File: src/rtl/pipeline_hazard_ctrl.sv
// pipeline_hazard_ctrl: hazard/stall sequencer for the 5-stage pipeline.
// Owns the PC and IF/ID write enables and picks the ID/EX action: load, hold or bubble.
// It detects load-use hazards, runs multi-cycle EX ops with an occupancy counter,
// and flushes IF/ID for branches taken in ID.
// Optional macro HAZ_PERF_CNT_EN adds the stall_cnt_o and lu_cnt_o performance counters.
`timescale 1ns/1ps
module pipeline_hazard_ctrl #(
  parameter int MULTI_LAT = 4,  // total EX occupancy of a multi-cycle op, 2..16
  parameter int CNT_W     = 4   // must hold MULTI_LAT-2
) (
  input  logic       clk_i,
  input  logic       rst_n_i,
  input  logic [4:0] id_rs_addr_i,
  input  logic [4:0] id_rt_addr_i,
  input  logic       id_uses_rt_i,
  input  logic       id_branch_taken_i,
  input  logic       ex_mem_read_i,
  input  logic [4:0] ex_rt_addr_i,
  input  logic       ex_multi_i,
`ifdef HAZ_PERF_CNT_EN
  output logic [15:0] stall_cnt_o,
  output logic [15:0] lu_cnt_o,
`endif
  output logic       pc_write_o,
  output logic       ifid_write_o,
  output logic       ifid_flush_o,
  output logic       idex_bubble_o,
  output logic       idex_hold_o,
  output logic       ex_done_o
);

  typedef enum logic [1:0] {RUN = 2'd0, MULTI = 2'd1} state_t;

  localparam logic [CNT_W-1:0] CNT_LOAD = CNT_W'(MULTI_LAT - 2);

  state_t           r_state, w_state_nxt;
  logic [CNT_W-1:0] r_cnt, w_cnt_nxt;
  logic             w_multi_stall, w_release, w_load_use, w_lu_eff;

  // Hazard detection terms
  always_comb begin
    w_multi_stall = ((r_state == RUN) && ex_multi_i) ||
                    ((r_state == MULTI) && (r_cnt != '0));
    w_release     = (r_state == MULTI) && (r_cnt == '0);
    w_load_use    = ex_mem_read_i && (ex_rt_addr_i != 5'd0) &&
                    ((ex_rt_addr_i == id_rs_addr_i) ||
                     (id_uses_rt_i && (ex_rt_addr_i == id_rt_addr_i)));
    // A load-use only counts when the multi-cycle hold does not already own the pipe
    w_lu_eff      = w_load_use && !w_multi_stall && rst_n_i;
  end

  // Next-state and output decode; priority multi_stall > load_use > flush > normal
  always_comb begin
    w_state_nxt   = r_state;
    w_cnt_nxt     = r_cnt;
    pc_write_o    = 1'b1;
    ifid_write_o  = 1'b1;
    ifid_flush_o  = 1'b0;
    idex_bubble_o = 1'b0;
    idex_hold_o   = 1'b0;
    ex_done_o     = 1'b0;

    if (!rst_n_i) begin
      // Freeze the front end and feed bubbles while reset is held
      pc_write_o    = 1'b0;
      ifid_write_o  = 1'b0;
      idex_bubble_o = 1'b1;
    end else begin
      ex_done_o = w_release;
      if (w_multi_stall) begin
        pc_write_o   = 1'b0;
        ifid_write_o = 1'b0;
        idex_hold_o  = 1'b1;
      end else if (w_load_use) begin
        pc_write_o    = 1'b0;
        ifid_write_o  = 1'b0;
        idex_bubble_o = 1'b1;
      end else if (id_branch_taken_i) begin
        ifid_flush_o = 1'b1;
      end
    end

    case (r_state)
      RUN: begin
        if (ex_multi_i) begin
          w_state_nxt = MULTI;
          w_cnt_nxt   = CNT_LOAD;
        end
      end
      MULTI: begin
        if (r_cnt != '0) w_cnt_nxt = r_cnt - 1'b1;
        else             w_state_nxt = RUN;
      end
      default: begin
        w_state_nxt = RUN;
        w_cnt_nxt   = '0;
      end
    endcase
  end

  // State and occupancy counter registers
  always_ff @(posedge clk_i or negedge rst_n_i) begin
    if (!rst_n_i) begin
      r_state <= RUN;
      r_cnt   <= '0;
    end else begin
      r_state <= w_state_nxt;
      r_cnt   <= w_cnt_nxt;
    end
  end

`ifdef HAZ_PERF_CNT_EN
  logic [15:0] r_stall_cnt, r_lu_cnt;

  // Saturating counters for front-end stall cycles and load-use cycles
  always_ff @(posedge clk_i or negedge rst_n_i) begin
    if (!rst_n_i) begin
      r_stall_cnt <= '0;
      r_lu_cnt    <= '0;
    end else begin
      if (!pc_write_o && (r_stall_cnt != 16'hFFFF)) r_stall_cnt <= r_stall_cnt + 16'd1;
      if (w_lu_eff && (r_lu_cnt != 16'hFFFF))       r_lu_cnt    <= r_lu_cnt + 16'd1;
    end
  end

  assign stall_cnt_o = r_stall_cnt;
  assign lu_cnt_o    = r_lu_cnt;
`else
  logic w_unused;
  assign w_unused = w_lu_eff;
`endif

endmodule
File: config.mk
export PLATFORM = asap7
export DESIGN_NAME = pipeline_hazard_ctrl
export DESIGN_NICKNAME = d
export VERILOG_FILES = /design/src/rtl/pipeline_hazard_ctrl.sv
export SDC_FILE = /design/constraint.sdc
export NUM_CORES = 1
export LEC_CHECK = 0
export BUFFER_PORTS_ARGS = -buffer_cell BUFx2_ASAP7_75t_R
export CAP_MARGIN = 30
export CELL_PAD_IN_SITES_DETAIL_PLACEMENT = 0
export CELL_PAD_IN_SITES_GLOBAL_PLACEMENT = 1
export CORE_ASPECT_RATIO = 0.75
export CORE_MARGIN = 1
export CORE_UTILIZATION = 30
export CORNER = TC
export CTS_CLUSTER_DIAMETER = 30
export DETAILED_ROUTE_END_ITERATION = 6
export HOLD_SLACK_MARGIN = 5.0
export PLACE_DENSITY = 0.79
export SLEW_MARGIN = 20
export SYNTH_ARGS = -nofsm -noshare
export SYNTH_HDL_FRONTEND = slang
export SYNTH_SLANG_ARGS = --single-unit
File: constraint.sdc
# times in ps, capacitances in fF
create_clock -name clk_i -period 220 [get_ports clk_i]
set_input_delay 22 -clock clk_i [delete_from_list [all_inputs] [get_ports clk_i]]
set_output_delay 22 -clock clk_i [all_outputs]
set_load 5 [all_outputs]
==> run metrics, run 1 <==
syn avg cell area 0.130 sq um; R2R Setup Slk about 20 ps; TritonCTS clock tree built; Setup CP Type reg -> out; register area share after synthesis 0.271; final hold violation count 0; PwrDens approximately 20000 nW/um^2; Final ANT Viol Nets 0; setup ws final -38.6 ps; Leakage 9.94 nW; DP HPWL 144 um; worst vdd ir 7.66 mV; Seq pwr share 0.176; Adder-Cell Fraction of Synth Area 0; highest clock rate between 3 and 4 GHz; failing checks negative setup slack; total CTS buffers 3; Synth async-reset ratio 1.00; Nets 126; cell-internal power between 0.1 and 0.15 mW; Pins Over Slew Limit 0; total of max-cap violations 0; xor/xnor cell area share of the yosys netlist 0.231; clk sinks 5; synthesized cell area 7.00 sq um; Pre-antenna DRT Iters 2; initial DRC count 9; Fin Setup TNS -178 ps; RR Startpoint r_cnt[3]; final wirelength 171 um; yosys warns 1; compound-gate portion of the synthesized area 0.190; switching share of power 0.387; largest net degree at the start of global routing 7; post-synthesis simple-gate area fraction 0.246; Area contributors post-synth DFFASRHQNx1 27%, XOR2x2 18%, OA211x2 6.7%, AND2x2 6.3%, AO21x1 5.0%; Yosys top cell area share 0.271; Post-synth top flop DFFASRHQNx1; cell with the most instances after synthesis XOR2x2; Worst-path clk slew 12 ps; total power 0.232 mW; min-delay worst type in -> async; status finished, violations left; vias in the first global route 702; Register-to-Register Path Depth 5; diodes inserted 0; beginning of the critical path r_cnt[3]; worst setup path endpoint ifid_write_o; die area 46.8 sq um; Sw Pwr 0.0896 mW; critical-path maximum fanout 3; share of cells above drive strength 1 0.673; Clock Power Share 0.126; main combinational cell family by area after synthesis simple AND/OR/NAND/NOR gates; DRC viols 0; Root Driver BUFx2; P&R area growth vs syn 69.2%; FF+latch count, synth 5; slew at the pin closest to its max-slew limit 44.2 ps; H-tree depth 1; input/output buffers 26; FILL cells ~120; Longest Clk Path Bufs 2; Syn Inst Count 54; Avg WL per Cell 1.28 um; WP data arrival 237 ps; Finished Core Util 0.531; RSZ-0062 raised after global routing true; Period Utilization, post-route 1.18; worst skew pair latency 36 ps; crit end category primary output; top post-synthesis cells by count 8 x XOR2x2, 6 x INVx1, 5 x AND2x2, 5 x DFFASRHQNx1; FP Rows 15; core area 22.3 sq um; DR vias/cell 5.31; combinational power share 0.698; multi-input logic area approximately 4.7 sq um; startpoint types register; Seq. cell area 1.90 sq um; all-layer global routing usage 0.0461; gr ovfl total 0; slew margin rel. 0.862; num ports 27; skew final 1.63 ps; Die W 7.58 um; final setup vio count 6; post-synth cell types 23; Req. time, crit path between 150 and 200 ps; reg2reg end r_cnt[1]; cell taking the most area after synthesis DFFASRHQNx1; initial core utilization 0.314; RePlAce Congestion 0.471; first-pass GRT wire length 276 um; min Tclk post-route 259 ps; die height approximately 6.2 um; vias 712
==> worst max-delay path, stage by stage (launching register included) <==
cell,delay [ps]
DFFASRHQNx1,61
AND2x2,28
AND4x1,21
OR2x2,27
OA211x2,38
BUFx3,25
==> per-layer routing <==
| layer | vias up | track usage | routed length, um |
|---|---|---|---|
| M1 | 280 | - | - |
| M2 | 361 | 0.104 | 60 |
| M3 | 46 | 0.0839 | 79 |
| M4 | 25 | 0.0158 | 14 |
| M5 | 0 | 0.0223 | 17 |
| M6 | 0 | 0 | 0 |
| M7 | - | 0 | 0 |
==> final cells by class <==
class | instances | area share
Clock buffer | 4 | 0.0246
Inverter | 7 | 0.0283
Sequential cell | 5 | 0.160
Multi-Input combinational cell | 40 | 0.394
Tap cell | 30 | 0.0739
Timing Repair Buffer | 43 | 0.300
Tie cell | 5 | 0.0185
==> per-stage QoR <==
stage                     std cells  hold WS (ps)  area (sq um)  worst slack [ps]
after floorplan                  58         0.837          7.26             -22.2
after global placement          124          23.3          10.8           0.00139
after detailed placement        124          23.1          10.8            -0.799
after CTS                       132          21.7          11.7             -37.3
after global routing            134          21.8          11.8             -46.2
final                           134          21.8          11.8             -38.6
==> power groups by stage <==
| stage | logic, mW | registers (mW) | clock network (mW) |
|---|---|---|---|
| 3_3_place_gp | 0.138 | 0.0410 | 0 |
| 6_report | 0.162 | 0.0407 | 0.0293 |
| 2_1_floorplan | 0.0825 | 0.0478 | 0 |
| 3_5_place_dp | 0.138 | 0.0409 | 0 |
| 4_1_cts | 0.156 | 0.0405 | 0.0293 |
| 5_1_grt | 0.169 | 0.0411 | 0.0309 |
==> cells in the final DEF (no fill, tap or decap) <==
cell,synthesis,final
AND2x2,5,5
AND3x1,1,1
AND4x1,2,2
AND5x1,1,1
AO21x1,4,4
AOI211x1,1,1
BUFx2,1,26
BUFx3,0,19
BUFx6f,0,2
DFFASRHQNx1,5,5
INVx1,6,5
INVx2,1,2
NAND2x1,3,3
OA211x2,4,4
OA21x2,1,1
OAI21x1,2,2
OR2x2,1,1
OR3x1,2,2
OR4x1,1,1
OR5x1,1,1
OR5x2,1,1
TIEHIx1,1,5
XNOR2x2,1,1
XOR2x1,1,1
XOR2x2,8,8
==> worst min path at each step <==
stage / end / depth (start not counted)
3_5_place_dp: r_cnt[1] / 1
5_1_grt: r_state[0] / 3
6_report: r_cnt[2] / 3
2_1_floorplan: r_cnt[0] / 0
4_1_cts: r_state[0] / 3
3_3_place_gp: r_cnt[2] / 1
==> kinds of logic after synthesis <==
logic type                count (synthesis)
DFF                                       5
buffers and inverters                     8
xor gates and xnor gates                 10
and+or+nand+nor                          18
AOI/OAI and AO/OA                        12
other                                     1
==> timing repair <==
action                                 in CTS  in global routing
setup buffers                               2                  2
setup endpoints to repair                   6                  6
pin swaps                                   1                  0
gates resized for setup                    10                  0
endpoints found under the hold margin       5                  0
hold buffers                                2                  0
==> sequential cells by signal (all words and copies together) (netlist names) <==
signal and count:
r_cnt 4, r_state 1
Power figures use the tool's default switching activity.
==> inputs of run 2 (changes only) <==
--- a/config.mk
+++ b/config.mk
@@ -5,6 +5,7 @@
 export SDC_FILE = /design/constraint.sdc
 export NUM_CORES = 1
 export LEC_CHECK = 0
+export ABC_CLOCK_PERIOD_IN_PS = 220
 export BUFFER_PORTS_ARGS = -buffer_cell BUFx2_ASAP7_75t_R
 export CAP_MARGIN = 30
 export CELL_PAD_IN_SITES_DETAIL_PLACEMENT = 0
@@ -17,6 +18,7 @@
 export DETAILED_ROUTE_END_ITERATION = 6
 export HOLD_SLACK_MARGIN = 5.0
 export PLACE_DENSITY = 0.79
+export SETUP_SLACK_MARGIN = 10.0
 export SLEW_MARGIN = 20
 export SYNTH_ARGS = -nofsm -noshare
 export SYNTH_HDL_FRONTEND = slang
==> run 2 against run 1 <==
The run still ends with negative setup slack unresolved. Critical path depth is the same. Sequential share of layout area decreased by 0.27 points. Die area did not move. Via count is 0.14% lower. Clock power barely moved. Fmax about the same. Sequential cell count did not move. Global-route usage about the same. Worst setup slack better by 0.23 ps. Critical endpoint unchanged. Highest routed layer unchanged.
==> run metrics, run 2 (synthesized netlist as in run 1, its figures left out) <==
num ports 27 (unchanged); most frequent cells in the layout 26 x BUFx2, 14 x BUFx3, 8 x XOR2x2 (was 26 x BUFx2, 19 x BUFx3, 8 x XOR2x2); gr ovfl total 0 (unchanged); total CTS buffers 3 (unchanged); final setup vio count 6 (unchanged); Root Driver BUFx2 (unchanged); Avg WL per Cell 1.30 um (was 1.28 um); min Tclk post-route 258 ps (was 259 ps); H-tree depth 1 (unchanged); CP max-delay cell DFFASRHQNx1 (unchanged); diodes inserted 0 (unchanged); Longest Clk Path Bufs 2 (unchanged); setup ws final -38.3 ps (was -38.6 ps); Setup CP Type reg -> out (unchanged); CP peak stage delay 60 ps (was 61 ps); Worst-path clk slew 13 ps (was 12 ps); RePlAce Congestion 0.457 (was 0.471); skew final 2.26 ps (was 1.63 ps); highest clock rate 3.87 GHz (about the same); DR vias/cell 5.35 (was 5.31); vias 711 (was 712); min-delay worst type in -> async (unchanged); Leakage 10.6 nW (was 9.94 nW); Final ANT Viol Nets 0 (unchanged); DP HPWL 145 um (was 144 um); critical-path maximum fanout 3 (unchanged); largest reg by FF count r_cnt (unchanged); top flop regs r_cnt: 4 flops, r_state: 1 flops (unchanged); Finished Core Util 0.540 (was 0.531); Nets 125 (was 126); failing checks negative setup slack (unchanged); core area 22.3 sq um (unchanged); slew margin rel. 0.886 (was 0.862); P&R area growth vs syn 72.1% (was 69.2%); PwrDens 19400 nW/um^2 (was 19600 nW/um^2); total of max-cap violations 0 (unchanged); Period Utilization, post-route 1.17 (was 1.18); RSZ-0062 raised after global routing true (unchanged); share of cells above drive strength 1 0.670 (was 0.673); die area 46.8 sq um (unchanged); WP data arrival 236 ps (was 237 ps); FILL cells 118 (was 124); worst vdd ir 10.6 mV (was 7.66 mV); TritonCTS clock tree built (unchanged); final wirelength 173 um (was 171 um); initial DRC count 9 (unchanged); startpoint types register (unchanged); Pre-antenna DRT Iters 3 (was 2); initial core utilization 0.314 (unchanged); Die W 7.58 um (unchanged); Fin Setup TNS -169 ps (was -178 ps); critical path cell sequence AND2x2 > AND4x1 > OR2x2 > OA211x2 > BUFx6f (was AND2x2 > AND4x1 > OR2x2 > OA211x2 > BUFx3); first-pass GRT wire length 277 um (was 276 um); Pins Over Slew Limit 0 (unchanged); worst skew pair latency 36 ps (about the same); input/output buffers 26 (unchanged); worst hold margin 22.3 ps (was 21.8 ps); status finished, violations left (unchanged); FP Rows 15 (unchanged); all-layer global routing usage 0.0465 (was 0.0461); DRC viols 0 (unchanged); most common cell after layout, fill and taps aside BUFx2 (unchanged); max reg flops 4 (unchanged); clk sinks 5 (unchanged); vias in the first global route 750 (was 702); slew at the pin closest to its max-slew limit 36.4 ps (was 44.2 ps); largest net degree at the start of global routing 7 (unchanged); die height 6.18 um (unchanged); Req. time, crit path 198 ps (about the same); crit end category primary output (unchanged); final hold violation count 0 (unchanged)
-- run 2: path summary, 6_finish.rpt --
| kind | cells after the start | start | slack (ps) | to |
|---|---|---|---|---|
| worst max register to register | 6 | r_cnt[2] | 8 | r_cnt[1] |
| worst min register to register | 3 | r_state[0] | 95 | r_cnt[2] |
| worst max-delay path | 5 | r_cnt[2] | -38 | ifid_write_o |
| min in group clk_i | 3 | ex_multi_i | 29 | r_cnt[3] |
| max in group asynchronous | 3 | rst_n_i | 178 | r_cnt[1] |
| worst min-delay path | 3 | rst_n_i | 22 | r_cnt[2] |
-- run 2: through the flow --
stage,power (mW),worst slack [ps],instance area (sq um),cells
after floorplan,0.133,-22.2,7.32,58
after global placement,0.177,1.13,10.8,123
after detailed placement,0.178,-1.06,10.8,123
after CTS,0.229,-38.8,11.8,131
after global routing,0.241,-45.6,12.0,133
final,0.234,-38.3,12.0,133
-- run 2: metal layers --
metal,wire [um],share of wire,vias to the layer above,track usage
M7,0,0,-,0
M6,0,0,0,0
M5,22,0.13,0,0.0378
M4,14,0.081,26,0.0140
M3,74,0.43,52,0.0810
M2,61,0.35,355,0.0987
M1,-,-,278,-
-- run 2: critical path, delay by kind of cell, from the launching register on --
family / cells / cell delay (ps)
AND/OR/NAND/NOR: 3 / 75
flip-flops: 1 / 60
AO/OA/AOI/OAI: 1 / 41
buffers and inverters: 1 / 23
-- run 2: area by class of cell --
cell class	count	area [sq um]	share of cell area
multi-input cells	40	4.72	0.392
repair buffers	42	3.70	0.308
flip-flops and latches	5	1.90	0.157
well taps	30	0.875	0.0726
inverters	7	0.335	0.0278
clock buffers	4	0.292	0.0242
tie cells	5	0.219	0.0182
-- run 2: repair_timing --
item | 4_1_cts | 5_1_grt
pin swaps | 3 | 3
hold buffers | 2 | 0
setup buffers | 3 | 2
hold endpoints to repair | 5 | 0
resized for setup | 15 | 1
endpoints found under the setup margin | 6 | 7
-- run 2: report_power, final --
part / internal (mW) / switching (mW) / leakage [nW] / total, mW
clock: 0.0182 / 0.0113 / 0.273 / 0.0295
sequential: 0.0338 / 0.00595 / 0.790 / 0.0397
combinational: 0.0908 / 0.0736 / 9.54 / 0.164
total: 0.143 / 0.0909 / 10.6 / 0.234
==> inputs of run 3 (changes only) <==
--- a/config.mk
+++ b/config.mk
@@ -6,7 +6,7 @@
 export NUM_CORES = 1
 export LEC_CHECK = 0
 export ABC_CLOCK_PERIOD_IN_PS = 220
-export BUFFER_PORTS_ARGS = -buffer_cell BUFx2_ASAP7_75t_R
+export BUFFER_PORTS_ARGS = -buffer_cell BUFx3_ASAP7_75t_R
 export CAP_MARGIN = 30
 export CELL_PAD_IN_SITES_DETAIL_PLACEMENT = 0
 export CELL_PAD_IN_SITES_GLOBAL_PLACEMENT = 1
==> run 3 against run 2 <==
The flow still finishes with violations (negative setup slack). Wire length is 3.5% higher. Clock skew is 0.68 ps lower. Cell count is 0.75% higher. Clock-buffer cell count stayed put. Die area stayed put. Via count is 0.84% lower. Register-to-register slack worse by 7 ps. Cell area is 2.2% higher. Combinational power is 7% higher. Core utilization is 1.2 points higher. Sequential share of layout area is 0.34 points lower. Largest cell class unchanged. Highest routed layer unchanged.
==> run metrics, run 3 (synthesized netlist as in run 1, its figures left out) <==
status finished, violations left (unchanged); failing checks negative setup slack (unchanged); final wirelength 179 um (was 173 um); clk sinks 5 (unchanged); diodes inserted 0 (unchanged); Final ANT Viol Nets 0 (unchanged); vias in the first global route 728 (was 750); dpl ws 1.87 ps (was -1.06 ps); Clock Power Share 0.119 (was 0.126); initial DRC count 11 (was 9); DR vias/cell 5.26 (was 5.35); Final Non-Filler Cells 134 (was 133); DP HPWL 145 um (about the same); largest reg by FF count r_cnt (unchanged); RSZ-0062 raised after global routing true (unchanged); H-tree depth 1 (unchanged); Avg WL per Cell 1.34 um (was 1.30 um); P&R area growth vs syn 75.8% (was 72.1%); TritonCTS clock tree built (unchanged); die area 46.8 sq um (unchanged); worst vdd ir 8.34 mV (was 10.6 mV); Design Area, Final 12.3 sq um (was 12.0 sq um); skew final 1.58 ps (was 2.26 ps); all-layer global routing usage 0.0488 (was 0.0465); final setup vio count 6 (unchanged); highest clock rate 3.86 GHz (was 3.87 GHz); Period Utilization, post-route 1.18 (was 1.17); gr ovfl total 0 (unchanged); first-pass GRT wire length 282 um (was 277 um); RePlAce Congestion 0.462 (was 0.457); vias 705 (was 711); M4 GRT Util 0.0193 (was 0.0140); input/output buffers 26 (unchanged); PwrDens 20000 nW/um^2 (was 19400 nW/um^2); Pre-antenna DRT Iters 2 (was 3); GR Layer Usage M3 0.101 (was 0.0810); Fin Setup TNS -192 ps (was -169 ps); Die W 7.58 um (unchanged); most frequent cells in the layout 37 x BUFx3, 8 x XOR2x2, 6 x BUFx2 (was 26 x BUFx2, 14 x BUFx3, 8 x XOR2x2); Seq pwr share 0.165 (was 0.170); Post-Place Cells 122 (was 123); slew at the pin closest to its max-slew limit 42.7 ps (was 36.4 ps); most common cell after layout, fill and taps aside BUFx3 (was BUFx2); combinational power share 0.716 (was 0.704); DRC viols 0 (unchanged); worst skew pair latency 36 ps (about the same); crit end category primary output (unchanged); startpoint types register (unchanged); min-delay worst type in -> async (unchanged); final hold violation count 0 (unchanged); Area after DPL 11.1 sq um (was 10.8 sq um); critical-path maximum fanout 3 (unchanged); FP Rows 15 (unchanged); cell-internal power 0.153 mW (was 0.143 mW); total CTS buffers 3 (unchanged); routing usage on M2 0.0862 (was 0.0987); min Tclk post-route 259 ps (was 258 ps); Leakage 10.9 nW (was 10.6 nW); Req. time, crit path 198 ps (about the same); core area 22.3 sq um (unchanged); max reg flops 4 (unchanged); Pins Over Slew Limit 0 (unchanged); total of max-cap violations 0 (unchanged); die height 6.18 um (unchanged); setup ws final -38.8 ps (was -38.3 ps); WP data arrival 237 ps (was 236 ps); Root Driver BUFx2 (unchanged); Sw Pwr 0.0934 mW (was 0.0909 mW); Worst-path clk slew 12 ps (was 13 ps); num ports 27 (unchanged); initial core utilization 0.314 (unchanged); share of cells above drive strength 1 0.673 (was 0.670); switching share of power 0.380 (was 0.389); Nets 126 (was 125); top flop regs r_cnt: 4 flops, r_state: 1 flops (unchanged); Setup CP Type reg -> out (unchanged); largest net degree at the start of global routing 7 (unchanged); slew margin rel. 0.866 (was 0.886); Longest Clk Path Bufs 2 (unchanged); GR peak layer M3 (was M2)
-- run 3: changes by cell type in the layout (fill, tap and decap cells not counted) --
| cell | previous run | this run |
|---|---|---|
| BUFx3 | 14 | 37 |
| BUFx2 | 26 | 6 |
| BUFx6f | 6 | 4 |
-- run 3: repair_timing --
item,4_1_cts,5_1_grt
setup buffers,4,3
setup endpoints to repair,6,7
pin swaps,1,2
gates resized for setup,4,3
hold endpoints to repair,5,0
hold buffers,2,0
-- run 3: cell type report --
| type | count | area [sq um] |
|---|---|---|
| Sequential cell | 5 | 1.90 |
| Tap cell | 30 | 0.875 |
| Timing Repair Buffer | 43 | 3.97 |
| Inverter | 7 | 0.335 |
| Multi-Input combinational cell | 40 | 4.72 |
| Fill cell | 124 | 10.0 |
| Tie cell | 5 | 0.219 |
| Clock buffer | 4 | 0.292 |
-- run 3: stage by stage --
stage,hold slack [ps],util,power (mW)
5_1_grt,19.1,0.552,0.254
4_1_cts,17.1,0.535,0.230
2_1_floorplan,0.837,-,0.133
3_3_place_gp,19.2,0.498,0.187
6_report,17.7,0.552,0.246
3_5_place_dp,19.3,0.498,0.187
-- run 3: final timing paths --
check                           start           end  slack (ps)  cells past startpoint
setup / recovery             r_cnt[2]  ifid_write_o         -39                      5
hold / removal                rst_n_i      r_cnt[3]          18                      3
setup reg to reg           r_state[0]      r_cnt[1]         0.9                      7
hold reg to reg              r_cnt[3]      r_cnt[3]          88                      2
max in group asynchronous     rst_n_i      r_cnt[0]         185                      3
min in group clk_i         ex_multi_i      r_cnt[3]          28                      3
-- run 3: critical path: stages, from the launching register on --
cell and delay [ps]:
DFFASRHQNx1 61, AND2x2 27, AND4x1 21, OR2x2 27
OA211x2 38, BUFx3 25
-- run 3: per-layer routing --
metal  up-vias  part of all wire  wire length, um
M2         346              0.32               57
M6           0                 0                0
M1         281                 -                -
M7           -                 0                0
M4          27             0.084               15
M3          51              0.50               89
M5           0              0.10               18
-- run 3: power groups by stage --
stage / Combinational [mW] / Sequential (mW) / Clock, mW
floorplan: 0.0847 / 0.0478 / 0
global placement: 0.145 / 0.0412 / 0
detailed placement: 0.146 / 0.0412 / 0
CTS: 0.160 / 0.0407 / 0.0295
global route: 0.182 / 0.0412 / 0.0310
finish: 0.176 / 0.0406 / 0.0293
